## config.mk

```make
export PLATFORM = ihp-sg13g2
export DESIGN_NAME = mux_n_arb_reg_flat
export DESIGN_NICKNAME = d
export VERILOG_FILES = /design/src/rtl/mux_n_arb_reg_if.sv /design/src/rtl/mux_n_arb_reg.sv /design/src/flat_wrapper.sv
export SDC_FILE = /design/constraint.sdc
export NUM_CORES = 1
export LEC_CHECK = 0
export ABC_CLOCK_PERIOD_IN_PS = 1400
export BUFFER_PORTS_ARGS = -buffer_cell sg13g2_buf_2
export CAP_MARGIN = 20
export CORE_MARGIN = 20
export CORE_UTILIZATION = 42
export CTS_CLUSTER_DIAMETER = 50
export CTS_CLUSTER_SIZE = 4
export DETAILED_ROUTE_END_ITERATION = 10
export PLACE_DENSITY = 0.78
export SLEW_MARGIN = 5
export SYNTH_ARGS = -nofsm -noshare
export SYNTH_HDL_FRONTEND = slang
export SYNTH_SLANG_ARGS = --single-unit
```

## constraint.sdc

```tcl
create_clock -name clk -period 1.4 [get_ports clk]
set_clock_uncertainty 0.2 [all_clocks]
set_input_delay 0.07 -clock clk [delete_from_list [all_inputs] [get_ports clk]]
set_output_delay 0.07 -clock clk [all_outputs]
set_load 0.02 [all_outputs]
```

## src/rtl/mux_n_arb_reg_if.sv

```systemverilog
// rtl/mux_n_arb_reg_if.sv - handshake bundle for the N-input arbitrated register mux
//
// Purpose: groups the per-channel input handshake, mode controls and the
//          registered output handshake of mux_n_arb_reg.
// Signals:
//   in_data   NUM_IN*WIDTH  flattened channel data, channel i at [i*WIDTH +: WIDTH]
//   in_valid  NUM_IN        per-channel valid
//   in_ready  NUM_IN        per-channel ready (driven by the mux)
//   sel       SEL_W         direct-mode channel choice
//   rr_en     1             0 = direct, 1 = round-robin
//   out_data  WIDTH         registered selected data
//   out_valid 1             registered valid
//   out_src   SEL_W         channel that produced out_data
//   out_ready 1             downstream ready
// Modports: slave = the mux, master = the producer/consumer side.
interface mux_n_arb_reg_if #(
  parameter int WIDTH  = 32,
  parameter int NUM_IN = 4,
  parameter int SEL_W  = $clog2(NUM_IN)
);
  logic [NUM_IN*WIDTH-1:0] in_data;
  logic [NUM_IN-1:0]       in_valid;
  logic [NUM_IN-1:0]       in_ready;
  logic [SEL_W-1:0]        sel;
  logic                    rr_en;
  logic [WIDTH-1:0]        out_data;
  logic                    out_valid;
  logic [SEL_W-1:0]        out_src;
  logic                    out_ready;

  modport slave (
    input  in_data, in_valid, sel, rr_en, out_ready,
    output in_ready, out_data, out_valid, out_src
  );

  modport master (
    output in_data, in_valid, sel, rr_en, out_ready,
    input  in_ready, out_data, out_valid, out_src
  );
endinterface

```

## src/rtl/mux_n_arb_reg.sv

```systemverilog
// rtl/mux_n_arb_reg.sv - N-input valid/ready selector with direct or round-robin grant and one output register
//
// Purpose: merges NUM_IN producers onto one registered WIDTH-bit output.
//          Direct mode serves the channel named by sel; round-robin mode
//          serves the next valid channel after the last one granted.
// Ports:
//   clk    rising-edge clock
//   rst_n  asynchronous active-low reset
//   bus    mux_n_arb_reg_if.slave (in_data/in_valid/in_ready, sel, rr_en,
//          out_data/out_valid/out_src/out_ready)
module mux_n_arb_reg #(
  parameter int WIDTH  = 32,
  parameter int NUM_IN = 4
) (
  input  logic             clk,
  input  logic             rst_n,
  mux_n_arb_reg_if.slave   bus
);
  localparam int SEL_W = $clog2(NUM_IN);

  logic [SEL_W-1:0] last;
  logic [SEL_W-1:0] grant;
  logic [SEL_W-1:0] rr_grant;
  logic [SEL_W-1:0] hi_idx;
  logic [SEL_W-1:0] lo_idx;
  logic             hi_found;
  logic             lo_found;
  logic             dir_vld;
  logic             grant_vld;
  logic             load_en;
  logic             xfer;
  logic [WIDTH-1:0] grant_data;
  logic [NUM_IN-1:0] ready_vec;

  logic             out_valid_q;
  logic [WIDTH-1:0] out_data_q;
  logic [SEL_W-1:0] out_src_q;

  // The output register can take a new word when empty or being drained.
  assign load_en = !out_valid_q || bus.out_ready;

  // Direct mode: a select beyond NUM_IN-1 matches no channel, so dir_vld stays 0.
  always_comb begin
    dir_vld = 1'b0;
    for (int i = 0; i < NUM_IN; i++) begin
      if (bus.sel == SEL_W'(i)) dir_vld = bus.in_valid[i];
    end
  end

  // Round-robin: lowest valid channel above last wins; otherwise wrap to the
  // lowest valid channel overall. Descending scan leaves the lowest match.
  always_comb begin
    hi_found = 1'b0;
    lo_found = 1'b0;
    hi_idx   = '0;
    lo_idx   = '0;
    for (int i = NUM_IN - 1; i >= 0; i--) begin
      if (bus.in_valid[i]) begin
        lo_found = 1'b1;
        lo_idx   = SEL_W'(i);
        if (SEL_W'(i) > last) begin
          hi_found = 1'b1;
          hi_idx   = SEL_W'(i);
        end
      end
    end
    rr_grant = hi_found ? hi_idx : lo_idx;
  end

  assign grant     = bus.rr_en ? rr_grant : bus.sel;
  assign grant_vld = bus.rr_en ? lo_found : dir_vld;
  assign xfer      = load_en && grant_vld;

  always_comb begin
    grant_data = '0;
    ready_vec  = '0;
    for (int i = 0; i < NUM_IN; i++) begin
      if (grant == SEL_W'(i)) begin
        grant_data   = bus.in_data[i*WIDTH +: WIDTH];
        ready_vec[i] = xfer;
      end
    end
  end

  assign bus.in_ready = ready_vec;

  always_ff @(posedge clk or negedge rst_n) begin
    if (!rst_n) begin
      out_valid_q <= 1'b0;
      out_data_q  <= '0;
      out_src_q   <= '0;
      last        <= SEL_W'(NUM_IN - 1);
    end else begin
      if (load_en) begin
        out_valid_q <= grant_vld;
        if (grant_vld) begin
          out_data_q <= grant_data;
          out_src_q  <= grant;
        end
      end
      // Only round-robin transfers advance fairness history.
      if (xfer && bus.rr_en) last <= grant;
    end
  end

  assign bus.out_valid = out_valid_q;
  assign bus.out_data  = out_data_q;
  assign bus.out_src   = out_src_q;
endmodule

```

## src/flat_wrapper.sv

```systemverilog
// flat-port wrapper written by rule: the top's interface ports become plain ports
module mux_n_arb_reg_flat 
#(
  parameter int WIDTH  = 32,
  parameter int NUM_IN = 4
)
  (clk, rst_n, bus_in_data, bus_in_valid, bus_sel, bus_rr_en, bus_out_ready, bus_in_ready, bus_out_data, bus_out_valid, bus_out_src);
  mux_n_arb_reg_if #(.WIDTH(WIDTH), .NUM_IN(NUM_IN)) bus_i ();
  input  logic clk;
  input  logic rst_n;
  input wire logic [$bits(bus_i.in_data)-1:0] bus_in_data;
  input wire logic [$bits(bus_i.in_valid)-1:0] bus_in_valid;
  input wire logic [$bits(bus_i.sel)-1:0] bus_sel;
  input wire logic [$bits(bus_i.rr_en)-1:0] bus_rr_en;
  input wire logic [$bits(bus_i.out_ready)-1:0] bus_out_ready;
  output wire logic [$bits(bus_i.in_ready)-1:0] bus_in_ready;
  output wire logic [$bits(bus_i.out_data)-1:0] bus_out_data;
  output wire logic [$bits(bus_i.out_valid)-1:0] bus_out_valid;
  output wire logic [$bits(bus_i.out_src)-1:0] bus_out_src;
  assign bus_i.in_data = bus_in_data;
  assign bus_i.in_valid = bus_in_valid;
  assign bus_i.sel = bus_sel;
  assign bus_i.rr_en = bus_rr_en;
  assign bus_i.out_ready = bus_out_ready;
  assign bus_in_ready = bus_i.in_ready;
  assign bus_out_data = bus_i.out_data;
  assign bus_out_valid = bus_i.out_valid;
  assign bus_out_src = bus_i.out_src;
  mux_n_arb_reg #(.WIDTH(WIDTH), .NUM_IN(NUM_IN)) u_core (.clk(clk), .rst_n(rst_n), .bus(bus_i));
endmodule
```

Word-level counts from Yosys, hierarchy flattened
Cells that the tools add are included.
{ "totals": {"reg_bits": 37, "inputBits": 138, "output_inout_bits": 39} }
{ "classes": {"order_cmp": 3, "eq_ne": 6, "n_mux": 35, "n_reduce_logical": 7} }
{ "ops": {"columns": ["op", "n"], "rows": [
  ["$mux W32", 4],
  ["$mux W2", 12],
  ["$mux W1", 19],
  ["$eq A2 B2 Y1 const B", 4],
  ["$eq A2 B1 Y1 const B", 2],
  ["$gt A2 B2 Y1 const A", 2],
  ["$logic_not A2 Y1", 2],
  ["$gt A1 B2 Y1 const A", 1],
  ["$logic_and A1 B1 Y1", 2],
  ["$reduce_and A2 Y1", 1],
  ["$logic_not A1 Y1", 1],
  ["$logic_or A1 B1 Y1", 1]
]} }

Logic depth before layout (Yosys ltp)
Gate-level depths: netlist of the first run.
{ "depth": {"word_depth": 14, "ltp_mapped": 9, "depth_no_buf": 6} }

Worst setup path after synthesis of the first run
No wires, ideal clock.
{ "synth_path": {"kind": "register to register", "startpoint": "reg u_core.last[1]", "endpoint": "reg u_core.out_data_q[0] (netlist: u_core.bus.out_data[0])", "setup_time_ns": 0.122, "t_arrival_ns": 1.048, "slack_ns": 0.030, "path_stages_with_launch": 8, "n_path_buf": 1, "synth_period_minus_slack_ns": 1.370, "cell_sequence": "dfrbpq_1 > and2_1 > a221oi_1 > or4_1 > a21oi_2 > buf_8 > nand2_2 > nand4_1"} }
{ "synth_via": {"elab_chain_len": 14} }
{ "synth_rtl": {"columns": ["item", "line_no", "text"], "rows": [
  ["start: declaration", "mux_n_arb_reg.sv:21", "logic [SEL_W-1:0] last;"],
  ["start signal: assignment", "mux_n_arb_reg.sv:92", "last <= SEL_W'(NUM_IN - 1);"],
  ["start signal: assignment", "mux_n_arb_reg.sv:102", "if (xfer && bus.rr_en) last <= grant;"],
  ["$gt A2 B2 Y1", "mux_n_arb_reg.sv:61", "if (SEL_W'(i) > last) begin"],
  ["$mux W2 or $mux W1 (tied branches)", "mux_n_arb_reg.sv:61", null],
  ["$mux W2 or $mux W1 (tied branches)", "mux_n_arb_reg.sv:58", "if (bus.in_valid[i]) begin"],
  ["$mux W2 or $mux W1 (tied branches)", "mux_n_arb_reg.sv:61", null],
  ["$mux W2 or $mux W1 (tied branches)", "mux_n_arb_reg.sv:58", null],
  ["$mux W2 or $mux W1 (tied branches)", "mux_n_arb_reg.sv:61", null],
  ["$mux W2 or $mux W1 (tied branches)", "mux_n_arb_reg.sv:58", null],
  ["$mux W2 *", "mux_n_arb_reg.sv:67", "rr_grant = hi_found ? hi_idx : lo_idx;"],
  ["$mux W2 *", "mux_n_arb_reg.sv:70", "assign grant = bus.rr_en ? rr_grant : bus.sel;"],
  ["$logic_not A2 Y1", "mux_n_arb_reg.sv:78", "if (grant == SEL_W'(i)) begin"],
  ["$mux W32 (3 in series)", "mux_n_arb_reg.sv:78", null],
  ["$mux W32 *", "mux_n_arb_reg.sv:78", null],
  ["end signal: assignment", "mux_n_arb_reg.sv:97", "out_data_q <= grant_data;"],
  ["end: declaration", "mux_n_arb_reg.sv:36", "logic [WIDTH-1:0] out_data_q;"]
]} }
Mark *: on every way between the ends. The rest lies on a longest branch, timed or not.
A chain may end at the register's enable or synchronous reset.

Final worst setup path of the first run
{ "layout_path": {"startpoint": "reg u_core.last[0]", "endpoint": "reg u_core.out_data_q[17] (netlist: u_core.bus.out_data[17])"} }
Same word-level chain as after synthesis.

==> metrics.cfg, run 1 <==
[floorplan]
coreArea_sq_um = 11400
taps = 0
die-area_sq_um = 22100
io_pins = 177
die-width_um = 149
initial_core_util = 0.433
fp-row-count = 28
die_h_um = 149

[hold_path]
holdCritPathClass = in2reg
hold_end = u_core.bus.out_data[10]$_DFFE_PN0P_
min-delay-start = bus_in_data[42]
holdPathStages = 4

[sta]
setup_viol = 36
finalHoldViolations = 0
worst_slew_pin_slew_ns = 0.214
timing.final.ws_setup_ns = -0.211
fmax_mhz = 621
drv_slew = 0
fin_crit_ns = 1.61
rsz0062_at_grt = true
whs_ns = 0.0276
slew_headroom = 0.915
fin_crit_sh = 1.15
drv_fanout = 0

[synthesis]
synth_nets = 517
yosys.area_share.simple = 0.356
yosysTopAreaCell = dfrbpq_1
syn_inst = 379
synth_mux_area_frac = 0.0150
ys_warn_count = 1
synth-seq-cells = 37
synth.avg_cell_area_sq_um = 13.1
synth_compound_area_frac = 0.159
syn_area_sq_um = 4950
synth_comb_area_leader = simple AND/OR/NAND/NOR gates
synth_xor_area_frac = 0
yosys-top-cells-area = dfrbpq_1 (37%), o21ai_1 (7.5%), nand4_1 (6.8%), nand2_2 (6.4%), a21oi_1 (6.2%)
yosysSeqAreaShare = 0.366
synth_cell_types = 25
synth_top_area_frac = 0.366

[worst_setup_path]
reg2reg_to = u_core.bus.out_data[17]$_DFFE_PN0P_
crit_buf_inv = 4
rr_worst_depth = 10
endpoint_kind = flop
cp_slowest_cell = dfrbpq_2
timing.critical_path.mode_cell = buf_2
regToRegSetupSlack_ns = -0.21
path_max_fanout = 6
r2r-start = u_core.last[0]$_DFFE_PN1P_
crit_chain = buf_2, nand3_1, and2_1, o21ai_1, buf_2, a21oi_2, buf_4, buf_8, nand2_2, nand4_1
crit_required_ns = 1.27
crit_arrival_ns = 1.48
startpoint_type = flop
path_delay_family = buffers and inverters
crit_type = reg2reg
cp_slowest_stage_delay_ns = 0.21

[drt]
drtIter0Drc = 491
via_per_inst = 6.33
antenna_left = 0
vias = 4884
wl_per_cell_um = 33.8
first_pass_iters = 5
drc_errors = 0
routed_wirelength_mm = 26.1

[global_route]
grt-ovfl-total = 0
grt_pass1_vias = 4417
grt_max_degree = 9
grt_use_metal4 = 0.0589
grt_pass1_wl_mm = 34.9
busiest_layer = Metal2
grt_util_metal2 = 0.415
antenna_found_initial = 0
grt_use_total = 0.148
grt_util_metal3 = 0.159

[cells_and_area]
fin_util = 0.893
final_common_cell = buf_2
nets = 909
areaGrowthSynthToFinish_pct = 106
diodes = 0
final_cell_mix = buf_2 (195), dlygate4sd3_1 (128), buf_1 (46), o21ai_1 (41), inv_1 (38)
layout-drive-gt1-share = 0.403

[clocking]
clock_sinks = 37
cts.path.max_buffers = 2
clkLatencyLatePin_ns = 0.23
clkTransAtPathRegs_ns = 0.05
ctsHtreeMaxLevel = 3
cts_buffers = 9
clockRootBuffer = buf_4
cts_tree = built

[power]
power.total_mw = 4.39
p_per_area_nw_per_um2 = 430
irDropWorstVdd_v = 0.0115
p_leak_nw = 221

[job]
max_cap_violations = 0

[placement]
dp_hpwl_mm = 13.9
gp_congestion = 0.589
numPortBuffers = 176

[outcome]
outcome = finished with violations
violations = setup timing

-- stage by stage --
step	std cells	TNS (ns)	setup WS, ns	area (sq um)
finish	772	-4.80	-0.211	10200
global route	772	-7.27	-0.262	10200
CTS	750	-1.40	-0.111	9890
detailed placement	596	-2.80	-0.124	7140
global placement	596	-0.884	-0.0671	7140
floorplan	379	0	0.0300	4950
-- sequential cells by signal (all words and copies together), names as in the netlist --
register and flops:
u_core.bus.out_src 2, u_core.bus.out_valid 1, u_core.bus.out_data 32, u_core.last 2
-- synthesized netlist by cell type --
cell type and n:
mux4_1 1, inv_1 35, a221oi_1 2, and2_1 4
nand2_1 40, a21oi_2 2, mux2_1 2, nor2_1 9
nor2b_1 33, and3_1 2, o21ai_1 41, buf_2 13
buf_8 3, a22oi_1 2, nand2b_1 3, dfrbpq_1 37
nand4_1 31, buf_1 11, a21oi_1 34, buf_4 4
or4_1 2, or2_1 4, nand3_1 33, a21o_1 2
nand2_2 29
-- power breakdown --
group          internal, mW  switching [mW]
Clock                 0.243           0.298
Sequential             1.80           0.126
Combinational          1.00           0.913
Total                  3.05            1.34
-- routing by layer --
metal,up-vias,routed length (um)
Metal1,2106,-
Metal2,2271,12900
Metal3,503,8300
Metal4,4,4910
Metal5,-,12
-- worst max path at each step --
stage                                     from                             endpoint  slack (ns)  cells past startpoint
floorplan           u_core.last[1]$_DFFE_PN1P_   u_core.bus.out_data[0]$_DFFE_PN0P_        0.03                      7
global placement    u_core.last[1]$_DFFE_PN1P_  u_core.bus.out_data[27]$_DFFE_PN0P_       -0.07                      8
detailed placement  u_core.last[1]$_DFFE_PN1P_  u_core.bus.out_data[23]$_DFFE_PN0P_       -0.12                      8
CTS                 u_core.last[1]$_DFFE_PN1P_                      bus_in_ready[0]       -0.11                      7
global route        u_core.last[1]$_DFFE_PN1P_  u_core.bus.out_data[17]$_DFFE_PN0P_       -0.26                     10
finish              u_core.last[0]$_DFFE_PN1P_  u_core.bus.out_data[17]$_DFFE_PN0P_       -0.21                     10
-- cell families (layout without fill, tap and decap cells) --
logic type	Yosys count	in the layout
and+or+nand+nor	190	190
muxes	3	3
AOI/OAI and AO/OA	83	83
DFF	37	37
buffers and inverters	66	459
-- what timing repair did --
| item | CTS | global route |
|---|---|---|
| setup buffers | 18 | 22 |
| hold endpoints to repair | 38 | 2 |
| setup endpoints to repair | 36 | 36 |
| resized for setup | 53 | 24 |
| pin swaps | 44 | 33 |
| hold buffers | 126 | 2 |
-- layout make-up --
cell class	count	area, sq um
flip-flops and latches	37	1820
repair buffers	412	5280
multi-input cells	276	2780
fillers	293	1220
clock buffers	9	131
inverters	35	191
clock inverters	3	16.3
-- tightest hold or removal path, cell delays in order --
cell and delay [ns]:
buf_2 0.05, nor2b_1 0.11, o21ai_1 0.10, nand4_1 0.06
(Power assumes the default switching activity.)
==> run 2: changes to the inputs <==
--- a/config.mk
+++ b/config.mk
@@ -8,12 +8,12 @@
 export ABC_CLOCK_PERIOD_IN_PS = 1400
 export BUFFER_PORTS_ARGS = -buffer_cell sg13g2_buf_2
 export CAP_MARGIN = 20
-export CORE_MARGIN = 20
 export CORE_UTILIZATION = 42
 export CTS_CLUSTER_DIAMETER = 50
 export CTS_CLUSTER_SIZE = 4
 export DETAILED_ROUTE_END_ITERATION = 10
 export PLACE_DENSITY = 0.78
+export SKIP_CTS_REPAIR_TIMING = 1
 export SLEW_MARGIN = 5
 export SYNTH_ARGS = -nofsm -noshare
 export SYNTH_HDL_FRONTEND = slang
==> metrics.cfg, run 2 (same netlist as run 1, synthesis figures left out) <==
[global_route]
grt_use_metal4 = 0.00954  ; -0.0494
antenna_found_initial = 0  ; unchanged
grt_util_metal2 = 0.265  ; -0.151
grt_use_total = 0.104  ; -0.0442
grt-ovfl-total = 0  ; unchanged
grt_util_metal3 = 0.154  ; -0.00445
busiest_layer = Metal2
grt_max_degree = 9  ; unchanged
grt_pass1_vias = 3597  ; -19%
grt_pass1_wl_mm = 23.8  ; -32%

[sta]
timing.final.ws_setup_ns = -0.281  ; -0.0699 ns
drv_fanout = 0  ; unchanged
drv_slew = 0  ; unchanged
fin_crit_sh = 1.20  ; +0.0499
slew_headroom = 0.882  ; -0.0328
fin_crit_ns = 1.68  ; +0.0699 ns
whs_ns = -0.0290  ; -0.0566 ns
setup_tns_ns = -6.24  ; -1.44 ns
worst_slew_pin_slew_ns = 0.296  ; +0.0822 ns
setup_viol = 36  ; unchanged
finalHoldViolations = 2  ; +2
fmax_mhz = 595  ; -4.2%
rsz0062_at_grt = true

[cells_and_area]
layout-drive-gt1-share = 0.374  ; -0.0287
fin_util = 0.895  ; +0.00238
diodes = 0  ; unchanged
final_common_cell = buf_2
areaGrowthSynthToFinish_pct = 107
final_cell_mix = buf_2 (188), dlygate4sd3_1 (130), buf_1 (54), o21ai_1 (41), inv_1 (38)
largest_reg_flops = 32  ; unchanged
nets = 912  ; +0.33%
final.fill_count = 303  ; +3.4%

[drt]
via_per_inst = 6.43  ; +1.6%
wl_metal4_mm = 4.10  ; -17%
drtIter0Drc = 732  ; +49%
drc_errors = 0  ; unchanged
wl_per_cell_um = 33.2  ; -1.9%
routed_wirelength_mm = 25.7  ; -1.5%
antenna_left = 0  ; unchanged
drt-metal2-wl_mm = 13.1  ; +1.3%
routed-wl-metal3_mm = 8.54  ; +2.8%
vias = 4983  ; +2.0%
first_pass_iters = 5  ; unchanged

[clocking]
cts_buffers = 9  ; unchanged
clock_sinks = 37  ; unchanged
clockRootBuffer = buf_4
cts_tree = built
ctsHtreeMaxLevel = 3  ; unchanged
cts.path.max_buffers = 2  ; unchanged
clkTransAtPathRegs_ns = 0.05  ; about the same
clkLatencyLatePin_ns = 0.24  ; about the same

[worst_setup_path]
crit_arrival_ns = 1.55  ; +0.07 ns
crit_required_ns = 1.26  ; about the same
crit_type = reg2reg
endpoint_kind = flop
startpoint_type = flop
path_max_fanout = 8  ; +2

[power]
irDropWorstVdd_v = 0.00622  ; -46%
p_per_area_nw_per_um2 = 428  ; -0.39%
p_leak_nw = 221  ; about the same

[placement]
dp_hpwl_mm = 13.5  ; -3.3%
numPortBuffers = 176  ; unchanged
gp_congestion = 0.556  ; -5.5%

[floorplan]
taps = 0  ; unchanged
coreArea_sq_um = 11400  ; unchanged
die-area_sq_um = 20600  ; -6.6%
die_h_um = 144  ; -3.4%
initial_core_util = 0.433  ; unchanged
io_pins = 177  ; unchanged
die-width_um = 144  ; -3.4%
fp-row-count = 28  ; unchanged

[outcome]
outcome = finished with violations
violations = hold timing, setup timing

[job]
max_cap_violations = 0  ; unchanged

[hold_path]
holdCritPathClass = in2reg

==> run 2: cell types whose count changed in the layout (fill, tap and decap cells not counted) <==
cell	delta
a21oi_1	+14
a21oi_2	-14
buf_1	+8
buf_2	-7
buf_4	-6
buf_8	+5
nor2b_1	+3
nor2b_2	-3
dlygate4sd3_1	+2
nand2_1	-2
nand2_2	+2
buf_16	+1
nor2_1	-1
nor2_2	+1
==> run 2: worst paths after layout <==
check | from | depth (start not counted) | endpoint | slack (ns)
worst max-delay path | u_core.last[1]$_DFFE_PN1P_ | 11 | u_core.bus.out_data[18]$_DFFE_PN0P_ | -0.28
worst min-delay path | bus_in_data[40] | 4 | u_core.bus.out_data[8]$_DFFE_PN0P_ | -0.03
worst max register to register | u_core.last[1]$_DFFE_PN1P_ | 11 | u_core.bus.out_data[18]$_DFFE_PN0P_ | -0.28
worst min register to register | u_core.bus.out_src[0]$_DFFE_PN0P_ | 2 | u_core.bus.out_src[0]$_DFFE_PN0P_ | 0.13
max in group asynchronous | rst_n | 4 | u_core.bus.out_data[10]$_DFFE_PN0P_ | 0.23
min in group asynchronous | rst_n | 2 | u_core.bus.out_data[7]$_DFFE_PN0P_ | 0.27
==> run 2: critical path: stages, from the launching register on <==
cell and delay (ns):
dfrbpq_2 0.22, nand2b_1 0.11, a21oi_2 0.10, buf_2 0.10, nor2_2 0.03, a21o_1 0.15, buf_8 0.10, buf_1 0.09
buf_2 0.09, buf_8 0.08, nand3_1 0.04, nand4_1 0.20
==> run 2: cell type report <==
| type | count | area, sq um | area share |
|---|---|---|---|
| Inverter | 35 | 191 | 0.0186 |
| Timing Repair Buffer | 415 | 5380 | 0.526 |
| Clock inverter | 3 | 16.3 | 0.00160 |
| Sequential cell | 37 | 1820 | 0.177 |
| Clock buffer | 9 | 131 | 0.0128 |
| Multi-Input combinational cell | 276 | 2700 | 0.264 |
==> run 2: routing by layer <==
metal,vias up,part of all wire
Metal4,12,0.16
Metal1,2103,-
Metal2,2333,0.51
Metal5,-,0.0012
Metal3,535,0.33
==> run 2: stage by stage <==
step / worst slack, ns / hold slack, ns / cell area (sq um) / std cells / total power, mW
2_1_floorplan: 0.0300 / -0.0330 / 4950 / 379 / 2.54
3_3_place_gp: -0.0364 / 0.0408 / 7180 / 598 / 3.21
3_5_place_dp: -0.112 / 0.0512 / 7180 / 598 / 3.24
4_1_cts: -0.273 / -0.198 / 7320 / 610 / 3.75
5_1_grt: -0.354 / -0.0231 / 10200 / 775 / 4.53
6_report: -0.281 / -0.0290 / 10200 / 775 / 4.38
==> run 2: power breakdown <==
part           internal [mW]  switching (mW)
logic                   1.00           0.895
registers               1.80           0.128
clock network          0.243           0.312
total                   3.05            1.34
